## src/rtl/soma_pkg.sv

```systemverilog
// Shared definitions for the serial arithmetic datapath: FSM encoding,
// default operand width and the bit-counter width helper.
package soma_pkg;

  typedef enum logic [1:0] {
    ST_IDLE = 2'd0,
    ST_BUSY = 2'd1,
    ST_DONE = 2'd2
  } state_t;

  localparam int DEFAULT_WIDTH = 10;

  // Counter indexes bits 0..WIDTH-1, so $clog2(WIDTH) bits suffice.
  function automatic int cnt_width(input int w);
    return (w < 2) ? 1 : $clog2(w);
  endfunction

  localparam int CNT_W = cnt_width(DEFAULT_WIDTH);

endpackage

```

## src/rtl/full_subtractor.sv

```systemverilog
// Single-bit full subtractor cell: d = a - b - bin, with borrow-out.
// Gate-level companion of the ripple adder's full_adder cell.
module full_subtractor (
  input  logic a,
  input  logic b,
  input  logic bin,
  output logic d,
  output logic bout
);

  logic a_xor_b;

  assign a_xor_b = a ^ b;
  assign d       = a_xor_b ^ bin;
  assign bout    = (~a & b) | (~a_xor_b & bin);

endmodule

```

## src/rtl/subtrator_serial_10bit.sv

```systemverilog
// Bit-serial subtractor d = a - b (mod 2^WIDTH), LSB first, one bit per clock
// behind a start/done handshake. Define SUB_SIGNED_OVF_EN to add the ovf output.
module subtrator_serial_10bit
  import soma_pkg::*;
#(
  parameter int WIDTH = DEFAULT_WIDTH
) (
  input  logic             clk,
  input  logic             rst_n,
  input  logic             start,
  input  logic [WIDTH-1:0] a,
  input  logic [WIDTH-1:0] b,
  output logic             busy,
  output logic             done,
  output logic [WIDTH-1:0] d,
  output logic             borrow
`ifdef SUB_SIGNED_OVF_EN
  ,
  output logic             ovf
`endif
);

  localparam int             CW   = cnt_width(WIDTH);
  localparam logic [CW-1:0] LAST = CW'(WIDTH - 1);

  state_t           state;
  logic [WIDTH-1:0] a_sr;
  logic [WIDTH-1:0] b_sr;
  // Holds the WIDTH-1 low result bits; the final bit goes straight into d.
  logic [WIDTH-2:0] res_sr;
  logic [CW-1:0]    cnt;
  logic             bin_ff;
  logic             diff_k;
  logic             bout_k;
`ifdef SUB_SIGNED_OVF_EN
  logic             a_msb;
  logic             b_msb;
`endif

  full_subtractor u_fs (
    .a    (a_sr[0]),
    .b    (b_sr[0]),
    .bin  (bin_ff),
    .d    (diff_k),
    .bout (bout_k)
  );

  // NOTE: every register, shift registers included, is reset so an aborted
  // operation leaves no partial operand or result behind.
  always_ff @(posedge clk or negedge rst_n) begin
    if (!rst_n) begin
      state  <= ST_IDLE;
      a_sr   <= '0;
      b_sr   <= '0;
      res_sr <= '0;
      cnt    <= '0;
      bin_ff <= 1'b0;
      busy   <= 1'b0;
      done   <= 1'b0;
      d      <= '0;
      borrow <= 1'b0;
`ifdef SUB_SIGNED_OVF_EN
      a_msb  <= 1'b0;
      b_msb  <= 1'b0;
      ovf    <= 1'b0;
`endif
    end else begin
      // NOTE: non-blocking assignments throughout, so every branch reads the
      // pre-edge values of the shift registers and counter.
      case (state)
        ST_IDLE: begin
          if (start) begin
            a_sr   <= a;
            b_sr   <= b;
            cnt    <= '0;
            bin_ff <= 1'b0;
            busy   <= 1'b1;
            state  <= ST_BUSY;
`ifdef SUB_SIGNED_OVF_EN
            a_msb  <= a[WIDTH-1];
            b_msb  <= b[WIDTH-1];
`endif
          end
        end

        ST_BUSY: begin
          res_sr <= {diff_k, res_sr[WIDTH-2:1]};
          a_sr   <= a_sr >> 1;
          b_sr   <= b_sr >> 1;
          bin_ff <= bout_k;
          cnt    <= cnt + CW'(1);
          if (cnt == LAST) begin
            state  <= ST_DONE;
            done   <= 1'b1;
            d      <= {diff_k, res_sr};
            borrow <= bout_k;
`ifdef SUB_SIGNED_OVF_EN
            // diff_k is the result MSB on the last bit.
            ovf    <= (a_msb != b_msb) && (diff_k != a_msb);
`endif
          end
        end

        ST_DONE: begin
          state <= ST_IDLE;
          done  <= 1'b0;
          busy  <= 1'b0;
        end

        default: begin
          state <= ST_IDLE;
          done  <= 1'b0;
          busy  <= 1'b0;
        end
      endcase
    end
  end

endmodule
```

## config.mk

```make
export PLATFORM = asap7
export DESIGN_NAME = subtrator_serial_10bit
export DESIGN_NICKNAME = d
export VERILOG_FILES = /design/src/rtl/soma_pkg.sv /design/src/rtl/full_subtractor.sv /design/src/rtl/subtrator_serial_10bit.sv
export SDC_FILE = /design/constraint.sdc
export NUM_CORES = 1
export LEC_CHECK = 0
export BUFFER_PORTS_ARGS = -buffer_cell BUFx2_ASAP7_75t_R
export CELL_PAD_IN_SITES_DETAIL_PLACEMENT = 1
export CELL_PAD_IN_SITES_GLOBAL_PLACEMENT = 1
export CORE_UTILIZATION = 44
export CORNER = WC
export CTS_CLUSTER_DIAMETER = 10
export DETAILED_ROUTE_END_ITERATION = 16
export HOLD_SLACK_MARGIN = 15.0
export PLACE_DENSITY_LB_ADDON = 0.1
export SLEW_MARGIN = 10
export SYNTH_ARGS = -nofsm -noshare
export SYNTH_HDL_FRONTEND = slang
export SYNTH_HIERARCHICAL = 1
export SYNTH_MINIMUM_KEEP_SIZE = 0
export SYNTH_SLANG_ARGS = --single-unit
```

## constraint.sdc

```tcl
# times in ps, capacitances in fF
create_clock -name clk -period 880 [get_ports clk]
set_input_delay 88 -clock clk [delete_from_list [all_inputs] [get_ports clk]]
set_output_delay 88 -clock clk [all_outputs]
set_load 10 [all_outputs]
```

==> flow_metrics.py, run 1 <==
metrics = {
    "die": {
        "ios": 36,
        "initial_utilization_pct": 45.8,
        "core_um2": 76.5,
        "chipHeight_um": 10.9,
        "die_w_um": 10.9,
        "rows": 32,
        "dieArea_um2": 119,
    },
    "worst_setup_path": {
        "criticalPathCategory": "reg -> reg",
        "required_ps": 963,
        "end_kind": "flop",
        "worst_ep_arrival_time_ps": 611,
        "path_max_fanout": 21,
        "cpMaxStageDelayCell": "DFFASRHQNx1",
        "cpPeakStageDelay_ps": 192,
        "critical_path.cell_chain": "INVx2 > OAI21x1 > BUFx2 > AOI21x1",
        "cp-start-kind": "flop",
    },
    "route": {
        "ant_nets": 0,
        "wl_m4_um": 42,
        "drcViolationCount": 0,
        "wl_m2_um": 251,
        "vias_per_cell": 5.96,
        "wl_per_cell_um": 1.58,
        "highest_layer": "M5",
        "vias": 2248,
        "wl_m3_um": 277,
        "drt_iter0_markers": 52,
        "drt_pass1_iterations": 3,
        "wl_um": 595,
    },
    "cts": {
        "clock_latency_ps": 84,
        "cts-root-buf": "BUFx2",
        "cts_tree": "built",
        "cts_sinks": 49,
        "cts_setup_buffers": 0,
        "cts_inserted_buffers": 5,
        "cts_htree_levels": 2,
        "clk_pin_slew_ps": 67,
        "max-clock-path-buffers": 2,
    },
    "synth": {
        "yosys_warnings": 33,
        "syn-instance-count": 230,
        "yosysTopAreaCellShare_pct": 53.0,
        "yosys.cell_count.top_type": "DFFASRHQNx1",
        "netlist_area_um2": 35.1,
        "synth.yosys.seq_area_share_pct": 53.0,
        "synth_area_leaders": "DFFASRHQNx1 53%, AOI21x1 12%, OA211x2 6.0%",
        "yosysTopAreaCell": "DFFASRHQNx1",
        "synth_seq_cells": 49,
        "avgSynthCellArea_um2": 0.153,
        "yosysUniqueCellTypes": 30,
        "postSynth.asyncResetShare_pct": 100,
        "synth_commonest_cells": "49 x DFFASRHQNx1, 40 x INVx1, 35 x AOI21x1",
        "synth_flop_cell": "DFFASRHQNx1",
    },
    "placed_design": {
        "place_congestion": 0.508,
        "port-buffer-count": 35,
        "dp_cells": 365,
        "dp.final_hpwl_um": 434,
    },
    "timing": {
        "finalClockSkew_ps": 8.96,
        "rsz0062_at_grt": "false",
        "post-route-period-util_pct": 60.0,
        "max_slew_margin_pct": 22.8,
        "finalSetupViolCount": 0,
        "finalSetupTns_ps": 0,
        "worst_pin_slew_ps": 247,
        "finalHoldViolCount": 0,
        "slew_violations": 0,
        "fin_crit_ps": 528,
        "timing.fmax_ghz": 1.89,
    },
    "power_and_ir_drop": {
        "p_leak_nw": 330,
        "p_per_area_mw_per_mm2": 6560,
        "ir_worst_vdd_v": 0.00162,
    },
    "global_routing": {
        "grt_max_degree": 38,
        "globalRouteOverflowTotal": 0,
        "grt_pass1_vias": 2214,
        "grt_usage_pct": 6.53,
        "grt_pass1_wl_um": 1030,
    },
    "outcome": {
        "status": "completed",
    },
    "cells_and_area": {
        "antenna_cells": 0,
        "seqCellArea_um2": 18.6,
        "nFillCells": 545,
        "drive_gt1_share_pct": 26.2,
        "layout.cells.non_filler": 377,
        "post-route-util_pct": 53.8,
        "multiInputGateArea_um2": 12.7,
        "area_delta_synth_final_pct": 17.4,
        "nets": 336,
    },
    "hold_path": {
        "hold_class": "in -> async",
    },
    "job": {
        "drv_cap": 0,
    },
}
[sequential cells by signal (all words and copies together) (netlist names)]
register / flops
state: 2
bin_ff: 1
busy: 1
b_sr: 10
cnt: 4
done: 1
a_sr: 10
borrow: 1
d: 10
res_sr: 9
[through the flow]
stage	area, um^2	hold slack [ps]	setup WS (ps)	total power, W
finish	41.2	39.5	352	0.000270
global route	41.2	34.3	324	0.000282
CTS	41.0	15.0	354	0.000272
detailed placement	40.2	83.4	362	0.000247
global placement	40.2	82.3	361	0.000245
floorplan	37.2	59.8	559	0.000232
[cells by family after synthesis]
kind of cell / after synthesis / synth area share [%]
other cells: 1 / 0.125
fa+ha+maj: 1 / 0.582
flops: 49 / 53.0
compound gates: 70 / 22.4
buf+inv: 60 / 10.8
simple gates: 48 / 12.6
xor+xnor: 1 / 0.457
[path summary, 6_finish.rpt]
check,from,slack [ps],depth (start not counted),end
setup / recovery,state[0]$_DFFE_PN0P_,352,4,b_sr[1]$_DFFE_PN0P_
hold / removal,rst_n,40,3,b_sr[4]$_DFFE_PN0P_
setup reg to reg,state[0]$_DFFE_PN0P_,352,4,b_sr[1]$_DFFE_PN0P_
hold reg to reg,b_sr[6]$_DFFE_PN0P_,81,1,b_sr[6]$_DFFE_PN0P_
max in group asynchronous,rst_n,653,4,a_sr[6]$_DFFE_PN0P_
min in group clk,b[9],45,3,b_sr[9]$_DFFE_PN0P_
[timing repair]
action                                 in CTS  in global routing
endpoints found under the hold margin      12                 14
gates resized for setup                     0                  0
hold buffers                                1                  3
[power breakdown]
group,switching [W],total (W),internal [W]
clock,0.0000162,0.0000254,0.00000917
sequential,0.0000218,0.000111,0.0000891
combinational,0.0000765,0.000133,0.0000567
[cells in the final DEF, fill, tap and decap left out, types with 2 or more instances in the layout]
master,count
INVx2,2
AO22x1,2
AOI21x1,35
OA211x2,18
TIEHIx1,49
OR3x1,18
INVx1,40
DFFASRHQNx1,49
AO21x1,10
INVx3,4
AND3x1,20
BUFx2,47
OA21x2,3
NOR2x1,3
[critical path, delay by kind of cell (launching register included)]
family | cells | cell delay, ps
compound gates | 2 | 147
flops | 1 | 192
buf+inv | 2 | 181
[area by class of cell]
| cell class | instances | area share [%] |
|---|---|---|
| Clock inverter | 2 | 0.354 |
| Timing Repair Buffer | 42 | 7.44 |
| Sequential cell | 49 | 45.1 |
| Tie cell | 49 | 5.21 |
| Clock buffer | 6 | 1.38 |
| Inverter | 45 | 5.24 |
| Tap cell | 64 | 4.53 |
| Multi-Input combinational cell | 120 | 30.7 |
[metal layers]
layer	vias up	global-route usage, %
M1	876	-
M6	0	0
M5	0	2.35
M3	88	11.9
M4	26	2.36
M2	1258	15.7
M7	-	0
(Power assumes the default switching activity.)
==> run 2: changes to the inputs <==
clock period = 500 ps   (was 880 ps; I/O delays follow)
==> run 2 against run 1 <==
Net effect:
- critical path type unchanged
- die area unchanged
- critical endpoint is now d[9]$_DFFE_PN0P_
- register-to-register slack got worse by 260 ps
- core utilization increased by 2.2 points
- highest routed layer unchanged
==> flow_metrics.py, run 2 (synthesis gave the netlist of run 1 again) <==
metrics = {
    "placed_design": {
        "postPlaceCellArea_um2": 40.3,
        "dp_cells": 366,
        "port-buffer-count": 35,
        "dp.final_hpwl_um": 433,
        "dp_slack_ps": 101,
        "place_congestion": 0.499,
    },
    "hold_path": {
        "hold_class": "in -> async",
    },
    "cts": {
        "max-clock-path-buffers": 2,
        "clock_latency_ps": 86,
        "cts_tree": "built",
        "cts_htree_levels": 2,
        "cts_inserted_buffers": 5,
        "cts_sinks": 49,
        "cts-root-buf": "BUFx2",
        "clk_pin_slew_ps": 68,
        "post_cts_resized": 0,
    },
    "global_routing": {
        "grt_pass1_wl_um": 1110,
        "globalRouteOverflowTotal": 0,
        "grt_max_degree": 36,
        "grt_usage_pct": 7.09,
        "grt_pass1_vias": 2357,
    },
    "route": {
        "ant_nets": 0,
        "vias": 2421,
        "wl_per_cell_um": 1.63,
        "drt_iter0_markers": 47,
        "wl_um": 650,
        "vias_per_cell": 6.07,
        "drcViolationCount": 0,
        "drt_pass1_iterations": 2,
    },
    "cells_and_area": {
        "nFillCells": 572,
        "reg_top3": "a_sr: 10 flops, b_sr: 10 flops, d: 10 flops",
        "layout_common_cells": "67 x BUFx2, 49 x DFFASRHQNx1, 49 x TIEHIx1, 40 x INVx1, 35 x AOI21x1",
        "layout.cells.non_filler": 399,
        "nets": 358,
        "final_common_cell": "BUFx2",
        "drive_gt1_share_pct": 31.0,
        "stdcell_area_um2": 42.8,
        "antenna_cells": 0,
        "area_delta_synth_final_pct": 22.1,
    },
    "timing": {
        "finalSetupTns_ps": 0,
        "fin_crit_ps": 406,
        "finalHoldViolCount": 0,
        "finalClockSkew_ps": 8.68,
        "setup_ws_ps": 93.9,
        "slew_violations": 0,
        "rsz0062_at_grt": "false",
        "worst_pin_slew_ps": 165,
        "post-route-period-util_pct": 81.2,
        "finalSetupViolCount": 0,
        "max_slew_margin_pct": 48.3,
        "timing.fmax_ghz": 2.46,
    },
    "worst_setup_path": {
        "criticalPathCategory": "reg -> reg",
        "worst_ep_arrival_time_ps": 468,
        "cp-start-kind": "flop",
        "required_ps": 561,
        "end_kind": "flop",
        "path_max_fanout": 35,
    },
    "power_and_ir_drop": {
        "p_per_area_mw_per_mm2": 11200,
        "total_power_w": 0.000479,
        "p_leak_nw": 353,
        "ir_worst_vdd_v": 0.00278,
    },
    "die": {
        "die_w_um": 10.9,
        "chipHeight_um": 10.9,
        "ios": 36,
        "core_um2": 76.5,
        "dieArea_um2": 119,
        "rows": 32,
        "initial_utilization_pct": 45.8,
    },
    "outcome": {
        "status": "completed",
    },
    "job": {
        "drv_cap": 0,
    },
}
## run 2: cell types whose count changed in the layout (fill, tap and decap cells not counted)
cell | previous run | this run
BUFx2 | 47 | 67
BUFx5 | 0 | 1
BUFx3 | 0 | 1
## run 2: metal layers
layer,vias up,wire length (um),GRT usage (%),share of wire (%)
M7,-,0,0,0
M2,1361,256,16.2,39
M6,0,0,0,0
M1,920,-,-,-
M4,27,46,2.06,7.1
M5,0,27,2.55,4.2
M3,113,319,13.9,49
## run 2: path summary, 6_finish.rpt
kind	cells after the start	startpoint	slack, ps	endpoint
hold / removal	3	rst_n	23	b_sr[9]$_DFFE_PN0P_
min in group clk	3	start	30	state[0]$_DFFE_PN0P_
hold reg to reg	1	b_sr[5]$_DFFE_PN0P_	80	b_sr[5]$_DFFE_PN0P_
max in group asynchronous	4	rst_n	339	a_sr[2]$_DFFE_PN0P_
setup / recovery	3	state[1]$_DFFE_PN0P_	94	d[9]$_DFFE_PN0P_
setup reg to reg	3	state[1]$_DFFE_PN0P_	94	d[9]$_DFFE_PN0P_
## run 2: timing repair
item / 4_1_cts / 5_1_grt
endpoints found under the setup margin: 0 / 0
hold endpoints to repair: 50 / 0
hold buffers: 25 / 0
setup buffers: 0 / 0
## run 2: where the power goes
group | internal [W] | switching [W] | total [W]
registers | 0.000157 | 0.0000341 | 0.000191
clock network | 0.0000162 | 0.0000291 | 0.0000452
logic | 0.000102 | 0.000140 | 0.000242
## run 2: layout make-up
cell class                 instances  area, um^2  share of cell area [%]
clock buffer                       6       0.569                    1.33
clock inverter                     2       0.146                   0.340
inverter                          45        2.16                    5.04
multi-input combinational        120        12.7                    29.5
timing repair buffer              64        4.72                    11.0
tie                               49        2.14                    5.00
tap                               64        1.87                    4.36
sequential                        49        18.6                    43.4
## run 2: metrics by stage
stage / util (%) / hold slack [ps]
detailed placement: 52.7 / 82.5
finish: 56.0 / 22.6
CTS: 56.0 / 21.1
global placement: 52.7 / 81.4
floorplan: - / 21.8
global route: 56.0 / 21.9
## run 2: worst max-delay path, cell delays in order (launching register included)
cell         delay [ps]
DFFASRHQNx1         167
AND2x4               90
NAND2x2              75
AO21x1               45
==> run 3: changes to the inputs <==
CORE_UTILIZATION = 42   (was 44)
clock period = 330 ps   (was 500 ps; I/O delays follow)
==> run 3 against run 2 <==
Net effect:
- register-to-register slack got worse by 96 ps
- via count increased by 7.1%
- flip-flop and latch count unchanged
- critical path type unchanged
- worst setup slack got worse by 96 ps
- non-clock buffer count increased by 40
- fmax increased by 22%
- the flow now finishes with violations (negative setup slack)
- sequential share of layout area decreased by 3.6 points
- final area increased by 9.2%
==> flow_metrics.py, run 3 (synthesis gave the netlist of run 1 again) <==
metrics = {
    "cts": {
        "cts_inserted_buffers": 5,
        "cts-root-buf": "BUFx2",
        "clk_pin_slew_ps": 68,
        "max-clock-path-buffers": 2,
        "cts_htree_levels": 2,
        "cts_sinks": 49,
        "clock_latency_ps": 84,
        "cts_tree": "built",
    },
    "worst_setup_path": {
        "cp-start-kind": "flop",
        "end_kind": "flop",
        "path_max_fanout": 11,
        "required_ps": 386,
        "cpMaxStageDelayCell": "DFFASRHQNx1",
        "criticalPathCategory": "reg -> reg",
        "critical_path.cell_chain": "BUFx3 > OR3x1 > OA211x2 > AOI21x1",
        "cpPeakStageDelay_ps": 121,
        "worst_ep_arrival_time_ps": 389,
    },
    "cells_and_area": {
        "seqCellArea_um2": 18.6,
        "area_delta_synth_final_pct": 33.3,
        "final_common_cell": "BUFx2",
        "reg_top3": "a_sr: 10 flops, b_sr: 10 flops, d: 10 flops",
        "layout.cells.non_filler": 443,
        "post-route-util_pct": 57.8,
        "drive_gt1_share_pct": 39.0,
        "layout_common_cells": "94 x BUFx2, 49 x DFFASRHQNx1, 49 x TIEHIx1, 40 x INVx1, 35 x AOI21x1",
        "nFillCells": 622,
        "multiInputGateArea_um2": 13.0,
        "antenna_cells": 0,
        "nets": 400,
    },
    "die": {
        "die_w_um": 11.1,
        "ios": 36,
        "dieArea_um2": 124,
        "chipHeight_um": 11.1,
        "initial_utilization_pct": 43.4,
        "core_um2": 80.8,
        "rows": 33,
    },
    "power_and_ir_drop": {
        "swShare_pct": 41.1,
        "ir_worst_vdd_v": 0.00454,
        "p_seq_share_pct": 36.6,
        "pwr-share-comb_pct": 54.9,
        "p_per_area_mw_per_mm2": 16600,
        "p_int_w": 0.000458,
        "p_leak_nw": 433,
        "clkPwrFrac_pct": 8.5,
        "net-switching-power_w": 0.000320,
    },
    "outcome": {
        "failed_checks": "negative setup slack",
        "status": "complete, but fails checks",
    },
    "global_routing": {
        "globalRouteOverflowTotal": 0,
        "grt_usage_pct": 7.30,
        "grt_pass1_wl_um": 1180,
        "grt_pass1_vias": 2556,
        "grt_max_degree": 21,
    },
    "placed_design": {
        "place_congestion": 0.546,
        "dp_slack_ps": -0.0787,
        "dp_cells": 389,
        "dp.final_hpwl_um": 489,
        "port-buffer-count": 35,
    },
    "timing": {
        "fin_crit_ps": 332,
        "holdWs_ps": 20.0,
        "finalSetupViolCount": 2,
        "slew_violations": 0,
        "finalHoldViolCount": 0,
        "post-route-period-util_pct": 101,
        "max_slew_margin_pct": 57.3,
        "setup_ws_ps": -2.49,
        "finalClockSkew_ps": 9.60,
        "timing.fmax_ghz": 3.01,
        "worst_pin_slew_ps": 137,
        "rsz0062_at_grt": "true",
    },
    "route": {
        "drt_pass1_iterations": 2,
        "wl_per_cell_um": 1.58,
        "vias": 2594,
        "drcViolationCount": 0,
        "drt_iter0_markers": 61,
        "ant_nets": 0,
        "wl_um": 698,
        "vias_per_cell": 5.86,
    },
    "job": {
        "drv_cap": 0,
    },
    "hold_path": {
        "hold_class": "in -> reg",
    },
}
run 3: changes by cell type in the layout (fill, tap and decap cells not counted), sizes merged:
cell,before,now
AND2,1,2
OA21,3,4
INV,47,46
BUF,70,111
run 3: what timing repair did:
item	4_1_cts	5_1_grt
setup buffers	5	5
hold endpoints to repair	42	6
pin swaps	2	16
resized for setup	6	6
setup endpoints to repair	34	37
cloned	3	0
hold buffers	29	6
run 3: power by group through the flow:
stage                     registers (W)  logic (W)  clock network (W)
after detailed placement       0.000290   0.000400                  0
after CTS                      0.000285   0.000422          0.0000673
after global routing           0.000290   0.000449          0.0000709
after floorplan                0.000286   0.000333                  0
final                          0.000285   0.000428          0.0000660
after global placement         0.000289   0.000396                  0
run 3: final timing paths:
| kind | startpoint | to | slack, ps | cells after the start |
|---|---|---|---|---|
| worst max-delay path | state[0]$_DFFE_PN0P_ | a_sr[0]$_DFFE_PN0P_ | -2 | 4 |
| worst min-delay path | a[2] | a_sr[2]$_DFFE_PN0P_ | 20 | 5 |
| worst max register to register | state[0]$_DFFE_PN0P_ | a_sr[0]$_DFFE_PN0P_ | -2 | 4 |
| worst min register to register | b_sr[3]$_DFFE_PN0P_ | b_sr[3]$_DFFE_PN0P_ | 80 | 1 |
| max in group asynchronous | rst_n | b_sr[0]$_DFFE_PN0P_ | 231 | 5 |
| min in group asynchronous | rst_n | res_sr[2]$_DFFE_PN0P_ | 30 | 5 |
run 3: cell type report:
| cell class | count | share of cell area [%] |
|---|---|---|
| inverters | 45 | 4.61 |
| repair buffers | 104 | 17.8 |
| clock buffers | 7 | 1.31 |
| well taps | 66 | 4.12 |
| flip-flops and latches | 49 | 39.7 |
| clock inverters | 1 | 0.156 |
| multi-input cells | 122 | 27.7 |
| tie cells | 49 | 4.58 |
run 3: worst max-delay path: cells and delay by family, from the launching register on:
kind / cells / cell delay (ps)
and+or+nand+nor: 1 / 50
AOI/OAI and AO/OA: 2 / 76
DFF: 1 / 121
buffers and inverters: 1 / 53
run 3: through the flow:
| step | TNS [ps] | cell area, um^2 | power, W |
|---|---|---|---|
| global route | -115 | 46.8 | 0.000810 |
| global placement | 0 | 42.3 | 0.000685 |
| detailed placement | -0.0787 | 42.3 | 0.000690 |
| CTS | -9.84 | 46.0 | 0.000775 |
| finish | -3.43 | 46.8 | 0.000778 |
| floorplan | 0 | 37.2 | 0.000619 |
run 3: routing by layer:
metal  routed length [um]  part of all wire (%)  global-route usage (%)  vias up
M5                     15                   2.1                    1.39        0
M4                     53                   7.6                    2.29       23
M1                      -                     -                       -     1007
M2                    276                    40                    16.9     1445
M6                      0                     0                       0        0
M3                    353                    51                    15.0      119
M7                      0                     0                       0        -
